===== config.mk =====
export PLATFORM = ihp-sg13g2
export DESIGN_NAME = switch_select_encoder
export DESIGN_NICKNAME = d
export VERILOG_FILES = /design/src/rtl/switch_select_encoder_pkg.sv /design/src/rtl/switch_select_encoder_debounce_filter.sv /design/src/rtl/switch_select_encoder.sv
export SDC_FILE = /design/constraint.sdc
export NUM_CORES = 1
export LEC_CHECK = 0
export ABC_AREA = 1
export CORE_MARGIN = 24
export CORE_UTILIZATION = 61
export CTS_CLUSTER_SIZE = 6
export DETAILED_ROUTE_END_ITERATION = 6
export DONT_BUFFER_PORTS = 1
export HOLD_SLACK_MARGIN = 0.05
export PLACE_DENSITY_LB_ADDON = 0.3
export SYNTH_ARGS = -nofsm -noshare
export SYNTH_HDL_FRONTEND = slang
export SYNTH_SLANG_ARGS = --single-unit

===== constraint.sdc =====
create_clock -name i_clk -period 2.1 [get_ports i_clk]
set_clock_uncertainty 0.1 [all_clocks]
set_input_delay 0.525 -clock i_clk [delete_from_list [all_inputs] [get_ports i_clk]]
set_output_delay 0.525 -clock i_clk [all_outputs]
set_load 0.05 [all_outputs]

===== src/rtl/switch_select_encoder_pkg.sv =====
// Constants shared by the switch-select encoder, the LED demux top and the
// count_and_toggle users, plus the press-to-code priority encoder.
package switch_select_encoder_pkg;

  localparam int DEBOUNCE_LIMIT_DEFAULT = 250000;  // 10 ms at 25 MHz
  localparam int SEL_W  = 2;
  localparam int NUM_SW = 4;

  // Lowest-numbered rising switch wins; the others in the same cycle are dropped.
  function automatic logic [SEL_W-1:0] prio_encode(input logic [NUM_SW-1:0] rise);
    logic [SEL_W-1:0] code;
    code = '0;
    for (int i = NUM_SW - 1; i >= 0; i--) begin
      if (rise[i]) code = SEL_W'(i);
    end
    return code;
  endfunction

endpackage


===== src/rtl/switch_select_encoder_debounce_filter.sv =====
// Per-switch 2-flop synchroniser followed by a consecutive-cycle debounce
// counter; the stable output flips only after DEBOUNCE_LIMIT disagreeing cycles.
module debounce_filter
  import switch_select_encoder_pkg::*;
#(
  parameter int DEBOUNCE_LIMIT = DEBOUNCE_LIMIT_DEFAULT
) (
  input  logic i_clk,
  input  logic i_rst_n,
  input  logic i_raw,
  output logic o_stable
);

  localparam int CW = (DEBOUNCE_LIMIT > 2) ? $clog2(DEBOUNCE_LIMIT) : 1;
  localparam logic [CW-1:0] CNT_MAX = CW'(DEBOUNCE_LIMIT - 1);

  logic          sync1_q;
  logic          sync2_q;
  logic          stable_q;
  logic          stable_d;
  logic [CW-1:0] cnt_q;
  logic [CW-1:0] cnt_d;

  // Any cycle agreeing with the stable state forfeits the whole count.
  always_comb begin
    stable_d = stable_q;
    cnt_d    = '0;
    if (sync2_q != stable_q) begin
      if (cnt_q == CNT_MAX) begin
        stable_d = sync2_q;
      end else begin
        cnt_d = cnt_q + CW'(1);
      end
    end
  end

  always_ff @(posedge i_clk or negedge i_rst_n) begin
    if (!i_rst_n) begin
      sync1_q  <= 1'b0;
      sync2_q  <= 1'b0;
      stable_q <= 1'b0;
      cnt_q    <= '0;
    end else begin
      sync1_q  <= i_raw;
      sync2_q  <= sync1_q;
      stable_q <= stable_d;
      cnt_q    <= cnt_d;
    end
  end

  assign o_stable = stable_q;

endmodule


===== src/rtl/switch_select_encoder.sv =====
// Turns four raw push buttons into the registered 2-bit select code of the
// most recently pressed button, with a per-press valid pulse and a held flag.
module switch_select_encoder
  import switch_select_encoder_pkg::*;
#(
  parameter int DEBOUNCE_LIMIT = DEBOUNCE_LIMIT_DEFAULT
) (
  input  logic i_clk,
  input  logic i_rst_n,
  input  logic i_switch_1,
  input  logic i_switch_2,
  input  logic i_switch_3,
  input  logic i_switch_4,
  output logic o_sel0,
  output logic o_sel1,
  output logic o_valid,
  output logic o_any
);

  logic [NUM_SW-1:0] raw;
  logic [NUM_SW-1:0] stable;
  logic [NUM_SW-1:0] stable_d_q;
  logic [NUM_SW-1:0] rise;
  logic [SEL_W-1:0]  sel_q;
  logic [SEL_W-1:0]  sel_d;
  logic              valid_q;
  logic              valid_d;
  logic              any_q;
  logic              any_d;

  assign raw = {i_switch_4, i_switch_3, i_switch_2, i_switch_1};

  for (genvar k = 0; k < NUM_SW; k++) begin : g_db
    debounce_filter #(
      .DEBOUNCE_LIMIT(DEBOUNCE_LIMIT)
    ) u_db (
      .i_clk   (i_clk),
      .i_rst_n (i_rst_n),
      .i_raw   (raw[k]),
      .o_stable(stable[k])
    );
  end

  // Only presses select; releases and held combinations leave the code alone.
  assign rise = stable & ~stable_d_q;

  always_comb begin
    sel_d   = sel_q;
    valid_d = |rise;
    any_d   = |stable;
    if (|rise) sel_d = prio_encode(rise);
  end

  always_ff @(posedge i_clk or negedge i_rst_n) begin
    if (!i_rst_n) begin
      stable_d_q <= '0;
      sel_q      <= '0;
      valid_q    <= 1'b0;
      any_q      <= 1'b0;
    end else begin
      stable_d_q <= stable;
      sel_q      <= sel_d;
      valid_q    <= valid_d;
      any_q      <= any_d;
    end
  end

  assign o_sel0  = sel_q[0];
  assign o_sel1  = sel_q[1];
  assign o_valid = valid_q;
  assign o_any   = any_q;

endmodule


**Word-level counts from Yosys, hierarchy flattened**

Cells that the tools add are included.
W data, S select, Z words.

- Divide/modulo/power cells: 0
- Add/sub/neg operators: 4
- Equality and inequality tests: 8
- Shifts and indexed selects: 0
- $lt $le $gt $ge: 0
- Bitwise gates (word level): 2
- Multiplexer cells: 12
- $mul: 0
- Reductions and logical operators: 6

Operators with widths:

| kind | number |
|---|---|
| $mux W18 | 8 |
| $add A18 B1 Y18 const B | 4 |
| $eq A18 B18 Y1 const B | 4 |
| $mux W2 | 4 |
| $reduce_and A2 Y1 | 4 |
| $reduce_or A4 Y1 | 2 |
| $and A4 B4 Y4 | 1 |
| $ne A1 B1 Y1 | 4 |
| $not A4 Y4 | 1 |

- Input port bits: 6
- Memories: 0
- Bits in latches: 0
- Logic and storage cells: 52
- ROM bits: 0
- RAM bits: 0
- Bits in registers: 92
- Output and inout port bits: 4

**Depth between registers and ports, before layout**

Gate-level depths: netlist of the first run.

- Depth after elaboration: 6
- Gate-level depth with buffers: 10
- Mapped depth without buffers: 10

**Cells and area by module**

A second synthesis of the first run with hierarchy kept.

- Cells, all modules: 435
- Area total of the unflattened synthesis: 7468.1 um2

Modules (own cells, without submodules):

| module | cells an instance | instances | seq. area each (um2) | area each (um2) |
|---|---|---|---|---|
| debounce_filter | 101 | 4 | 1028.8 | 1718.2 |
| switch_select_encoder | 31 | 1 | 391.9 | 595.1 |

**Worst setup path after synthesis of the first run**

No wires, ideal clock.

- Kind: register to register
- Start point: reg g_db[3].u_db.cnt_q[0]
- End point: reg g_db[3].u_db.cnt_q[17]
- Cell stages (with the launch flop): 10
- Buffers on the path: 0
- Setup time: 119 ps
- Period minus slack after synthesis: 1497 ps
- Arrival time: 1278 ps
- Setup slack: 603 ps
- Path through: dfrbpq_1 nand2_2 nor3_2 nand4_1 nor3_2 nand4_1 nor3_2 nand3_1 nand2b_2 nor2b_2

- Word-level cells in the longest chain between the ends: 3
- Elaborated cells on any way between the ends: 4

RTL lines:

| what | RTL line | source |
|---|---|---|
| start: declaration | switch_select_encoder_debounce_filter.sv:21 | `logic [CW-1:0] cnt_q;` |
| start signal: assignment | switch_select_encoder_debounce_filter.sv:47 | `cnt_q <= cnt_d;` |
| $add A18 B1 Y18 or $eq A18 B18 Y1 (tied branches) | switch_select_encoder_debounce_filter.sv:32, switch_select_encoder_debounce_filter.sv:29 |  |
| $mux W18 (*) | switch_select_encoder_debounce_filter.sv:29 | `if (cnt_q == CNT_MAX) begin` |
| $mux W18 (*) | switch_select_encoder_debounce_filter.sv:28 | `if (sync2_q != stable_q) begin` |
| net g_db[3].u_db.cnt_d[17] | switch_select_encoder_debounce_filter.sv:22 | `logic [CW-1:0] cnt_d;` |

Mark *: on every way through the listed nets, which the timed path passes. The rest lies on a longest branch.
A chain may end at the register's enable or synchronous reset.

**Worst setup path in the final report of the first run**

- Start point: reg g_db[0].u_db.cnt_q[0]
- End point: reg g_db[0].u_db.cnt_q[17]

- Word-level cells in the longest chain between the ends: 3
- Elaborated cells on any way between the ends: 4

RTL lines:

| what | RTL line |
|---|---|
| start: declaration | switch_select_encoder_debounce_filter.sv:21 |
| start signal: assignment | switch_select_encoder_debounce_filter.sv:47 |
| $add A18 B1 Y18 or $eq A18 B18 Y1 (tied branches) | switch_select_encoder_debounce_filter.sv:32, switch_select_encoder_debounce_filter.sv:29 |
| $mux W18 (*) | switch_select_encoder_debounce_filter.sv:29 |
| $mux W18 (*) | switch_select_encoder_debounce_filter.sv:28 |
| net g_db[0].u_db.cnt_d[17] | switch_select_encoder_debounce_filter.sv:22 |

Marked as above.

==> results of run 1 <==
flip-flops by register name, indices dropped and copies added, names as in the netlist:
name,flops
g_db.u_db.cnt_q,72
o_any,1
g_db.u_db.o_stable,4
g_db.u_db.sync1_q,4
g_db.u_db.sync2_q,4
sel_q,2
stable_d_q,4
o_valid,1
where the power goes:
part           internal (mW)  switching [mW]
clock                  0.580           0.406
combinational         0.0100          0.0232
sequential              2.39         0.00863
kinds of logic after synthesis:
| logic type | count (synthesis) | share of synthesized area |
|---|---|---|
| AND/OR/NAND/NOR | 248 | 0.308 |
| flip-flops | 92 | 0.613 |
| buffers and inverters | 67 | 0.0506 |
| AO/OA/AOI/OAI | 10 | 0.0123 |
| XOR/XNOR | 4 | 0.00790 |
| multiplexers | 3 | 0.00741 |
path summary, 6_finish.rpt:
kind | to | slack [ps] | depth (start not counted)
hold / removal | g_db[1].u_db.sync2_q | 90 | 0
setup / recovery | g_db[0].u_db.cnt_q[17] | 330 | 9
hold reg to reg | g_db[1].u_db.sync2_q | 90 | 0
setup reg to reg | g_db[0].u_db.cnt_q[17] | 330 | 9
max in group asynchronous | g_db[2].u_db.cnt_q[10] | 1630 | 0
min in group asynchronous | g_db[1].u_db.cnt_q[12] | 200 | 0
cell type report:
type	count	area share
Multi-Input combinational cell	265	0.318
Clock inverter	4	0.00281
Clock buffer	17	0.0505
Inverter	63	0.0442
Sequential cell	92	0.581
Timing Repair Buffer	4	0.00374
per-layer routing:
| metal | share of wire | vias up |
|---|---|---|
| Metal4 | 0.013 | 0 |
| Metal2 | 0.55 | 1241 |
| Metal3 | 0.44 | 29 |
| Metal5 | 0 | - |
| Metal1 | - | 1493 |
worst max-delay path: stages, from the launching register on:
cell and delay (ps):
dfrbpq_1 200, nand2_2 80, nor3_2 170, nand4_1 220, nor3_2 160, nand4_1 240
nor3_2 190, nand3_1 150, nand2b_2 50, nor2b_2 100
synth_stat cells:
cell / n
nand2b_1: 6
nand2_2: 7
nor2b_2: 4
nand4_1: 20
xor2_1: 4
buf_1: 4
a21oi_1: 2
mux2_1: 3
or4_1: 1
nand2b_2: 2
o21ai_1: 8
nor4_1: 6
nor2b_1: 17
dfrbpq_1: 92
nand2_1: 20
nand3_1: 4
inv_1: 63
nor3_1: 62
nor3_2: 13
nor2_1: 80
nor2_2: 6
stage by stage:
step | instance area, um2 | hold slack (ps) | cells | total power, mW | setup slack, ps
after floorplan | 7350 | 83.6 | 424 | 2.44 | 603
after global placement | 7350 | 85.0 | 424 | 2.45 | 409
after detailed placement | 7350 | 86.2 | 424 | 2.45 | 344
after CTS | 7760 | 96.1 | 445 | 3.43 | 324
after global routing | 7760 | 82.7 | 445 | 3.50 | 116
final | 7760 | 94.7 | 445 | 3.42 | 328
==> reports/metrics.cfg, run 1 <==
[outcome]
status=finished, violations left
violations=max-fanout violations

[floorplan]
io-pin-count=10
die_area_um2=24900
die_x_um=158
coreArea_um2=11600
start_util=0.634
n_tap_cell=0
rows=28
chipHeight_um=158

[synth]
ys_seq_elements=92
syn_area_per_cell_um2=17.3
synth_nets=430
ys_seq_area_frac=0.613
synth.area.top_cells=dfrbpq_1, nor2_1, nor3_1, inv_1, nand4_1
yosys_warnings=1
syn_inst=424
yosys.area.top_type=dfrbpq_1
yosysTopAreaCellShare=0.613
syn_area_um2=7350
synthDistinctLibCells=21

[sta]
maxClockFrequency_ghz=0.564
fin_crit_ps=1770
drv_fanout=1
finalCritPeriodShare=0.844
worstMarginPinSlew_ps=237
setup_viol=0
fin_tns_setup_ps=0
hold_viol_final=0
rsz0062_at_grt=no
slew_violations=0
relSlewSlack=0.905

[global_routing]
grt_util_metal3=0.0843
grt.busiest_layer=Metal2
antenna_found_initial=0
grt_start_max_net_pins=93
grt_pass1_vias=2806
grt_use_metal4=0
grt_overflow_total=0
grt_pass1_wl_mm=15.8
metal2_usage=0.141
grtUsageTotal=0.0547

[drt]
metal4WireLength_um=118
wire_per_inst_um=20.3
metal2_length_mm=4.96
dr.pass1.iters=4
drc=0
routed_wl_mm=9.03
vias=2763
initialDrtViolationCount=188
dr_wl_metal3_mm=3.95
via_per_inst=6.21
ant_nets=0

[clock_network]
postCtsSetupBuffers=0
htreeDepth=4
hold_buffers=0
cts_root_buf=buf_4
numCtsBuffers=17
cts_buffer_depth=2
clkSinkCount=92
cts_resized=0
path_clk_slew_ps=30
clk_latency_ps=330
cts_tree=done

[critical_path]
cp.arrival_ps=1890
required_ps=2210
crit-reg2reg-launch=g_db[0].u_db.cnt_q[0]
path_max_fanout=5
crit_start=g_db[0].u_db.cnt_q[0]
crit_type=register to register
end_kind=register
start_kind=register

[layout]
seq_area_um2=4510
fillers=524
drive_above_1_share=0.110
multi_input_area_um2=2470
nNetsFinal=449
layout_commonest_cell=dfrbpq_1
post-route-util=0.670
synthToLayoutAreaGrowth_pct=5.63
layout_common_cells=dfrbpq_1, nor2_1, inv_1
num_antenna_cells=0

[worst_hold_path]
hold_class=register to register
hold_start=g_db[1].u_db.sync1_q

[place]
dp_hpwl_mm=6.44
numPortBuffers=0
gp_congestion=0.465

[power_and_ir_drop]
power.density_nw_per_um2=440
max-vdd-ir-drop_mv=3.54
p_leak_nw=283

[flow_run]
drv_cap=0

Note: power is estimated with default switching activity, not from simulation.
==> run 2: changes to the inputs <==
--- a/config.mk
+++ b/config.mk
@@ -7,7 +7,7 @@
 export LEC_CHECK = 0
 export ABC_AREA = 1
 export CORE_MARGIN = 24
-export CORE_UTILIZATION = 61
+export CORE_UTILIZATION = 55
 export CTS_CLUSTER_SIZE = 6
 export DETAILED_ROUTE_END_ITERATION = 6
 export DONT_BUFFER_PORTS = 1
==> constraint.sdc (replaced) <==
create_clock -name i_clk -period 1.5 [get_ports i_clk]
set_clock_uncertainty 0.1 [all_clocks]
set_input_delay 0.375 -clock i_clk [delete_from_list [all_inputs] [get_ports i_clk]]
set_output_delay 0.375 -clock i_clk [all_outputs]
set_load 0.05 [all_outputs]
==> reports/metrics.cfg, run 2 (synthesized netlist as in run 1, its figures left out) <==
[clock_network]
clk_latency_ps=330  ; about the same
cts_tree=done
cts_buffer_depth=2  ; unchanged
clkSinkCount=92  ; unchanged
path_clk_slew_ps=30  ; about the same
cts_root_buf=buf_4
htreeDepth=4  ; unchanged
numCtsBuffers=17  ; unchanged

[power_and_ir_drop]
max-vdd-ir-drop_mv=6.97  ; +97%
p_leak_nw=321  ; +13%
power_mw=4.80  ; +41%
power.density_nw_per_um2=581  ; +32%

[sta]
slew_violations=0  ; unchanged
fin_tns_setup_ps=-30.7  ; -30.7 ps
hold_viol_final=0  ; unchanged
setup_viol=1  ; +1
fin_ws_ps=-30.7  ; -358 ps
finalCritPeriodShare=1.02  ; +0.176
worstMarginPinSlew_ps=233  ; -4.54 ps
drv_fanout=1  ; unchanged
relSlewSlack=0.907  ; +0.00181
rsz0062_at_grt=yes
maxClockFrequency_ghz=0.653  ; +16%
fin_crit_ps=1530  ; -242 ps

[place]
pre_cts_ws_ps=-57.6  ; -401 ps
dp_hpwl_mm=6.18  ; -3.9%
dp_cells=437  ; +3.1%
numPortBuffers=0  ; unchanged
gp_congestion=0.484  ; +4.1%

[global_routing]
grt_overflow_total=0  ; unchanged
antenna_found_initial=0  ; unchanged
grt_pass1_vias=2909  ; +3.7%
grt_pass1_wl_mm=15.9  ; +1.1%
grtUsageTotal=0.0504  ; -0.00436
grt_start_max_net_pins=93  ; unchanged

[drt]
dr.pass1.iters=4  ; unchanged
vias=2916  ; +5.5%
ant_nets=0  ; unchanged
routed_wl_mm=9.62  ; +6.5%
wire_per_inst_um=19.4  ; -4.3%
via_per_inst=5.89  ; -5.1%
drc=0  ; unchanged
initialDrtViolationCount=201  ; +6.9%

[critical_path]
path_max_fanout=4  ; -1
end_kind=register
crit_type=register to register
cp.arrival_ps=1640  ; -250 ps
start_kind=register
required_ps=1610  ; -600 ps

[layout]
layout_common_cells=dfrbpq_1, nor2_1, inv_1
synthToLayoutAreaGrowth_pct=12.5
layout_commonest_cell=dfrbpq_1
finalNonFillerCells=495  ; +11%
nNetsFinal=499  ; +11%
largest_register_ffs=72  ; unchanged
drive_above_1_share=0.158  ; +0.0475
largest_register=g_db.u_db.cnt_q
fillers=584  ; +11%
num_antenna_cells=0  ; unchanged

[outcome]
status=finished, violations left
violations=max-fanout violations, negative setup slack

[floorplan]
rows=29  ; +3.6%
coreArea_um2=12600  ; +9.0%
die_area_um2=26800  ; +7.5%
die_x_um=164  ; +3.7%
io-pin-count=10  ; unchanged
chipHeight_um=164  ; +3.7%
n_tap_cell=0  ; unchanged
start_util=0.582  ; -0.0525

[flow_run]
drv_cap=0  ; unchanged

[worst_hold_path]
hold_class=primary input to async pin

==> run 2: area by class of cell <==
cell class,instances,area (um2),area share
Clock inverter,4,21.8,0.00263
Sequential cell,92,4520,0.547
Clock buffer,17,392,0.0474
Multi-Input combinational cell,265,2540,0.308
Timing Repair Buffer,54,446,0.0540
Inverter,63,343,0.0415
==> run 2: worst paths after layout <==
check,from,end,slack [ps],cells after the start
worst max-delay path,g_db[0].u_db.cnt_q[0],g_db[0].u_db.cnt_q[17],-30,10
worst max register to register,g_db[0].u_db.cnt_q[0],g_db[0].u_db.cnt_q[17],-30,10
max in group asynchronous,i_rst_n,g_db[3].u_db.cnt_q[11],860,1
worst min-delay path,i_rst_n,g_db[3].u_db.cnt_q[17],50,0
min in group i_clk,g_db[3].u_db.sync1_q,g_db[3].u_db.sync2_q,90,0
worst min register to register,g_db[3].u_db.sync1_q,g_db[3].u_db.sync2_q,90,0
==> run 2: metrics by stage <==
step                      hold slack [ps]   util  instance area (um2)
after CTS                            77.2  0.633                 7990
after global placement               84.4  0.589                 7440
after floorplan                      83.6      -                 7350
after global routing                 51.1  0.655                 8270
after detailed placement             84.2  0.589                 7440
final                                52.4  0.655                 8270
==> run 2: power by group <==
group	total, mW	internal (mW)	switching [mW]
Clock	1.39	0.810	0.575
Combinational	0.0571	0.0228	0.0343
Sequential	3.36	3.35	0.0116
==> run 2: timing repair <==
item                                    CTS  global route
hold buffers                              4             1
endpoints found under the setup margin    7            20
hold endpoints to repair                  4             1
pin swaps                                 1            14
gates resized for setup                   1            26
setup buffers                             9            24
==> run 2: metal layers <==
metal,GRT usage,wire length (um),share of wire,vias to the layer above
Metal1,-,-,-,1597
Metal2,0.125,5130,0.53,1266
Metal3,0.0810,4160,0.43,47
Metal4,0,290,0.030,6
Metal5,0,36,0.0037,-
==> run 2: worst max-delay path, cell delays in order (launching register included) <==
cell	delay, ps
dfrbpq_2	190
nand2_2	70
nor3_2	110
nand4_1	150
nor3_2	110
nand4_1	160
buf_1	110
nor3_2	130
nand3_1	140
nand2b_2	50
nor2b_2	90
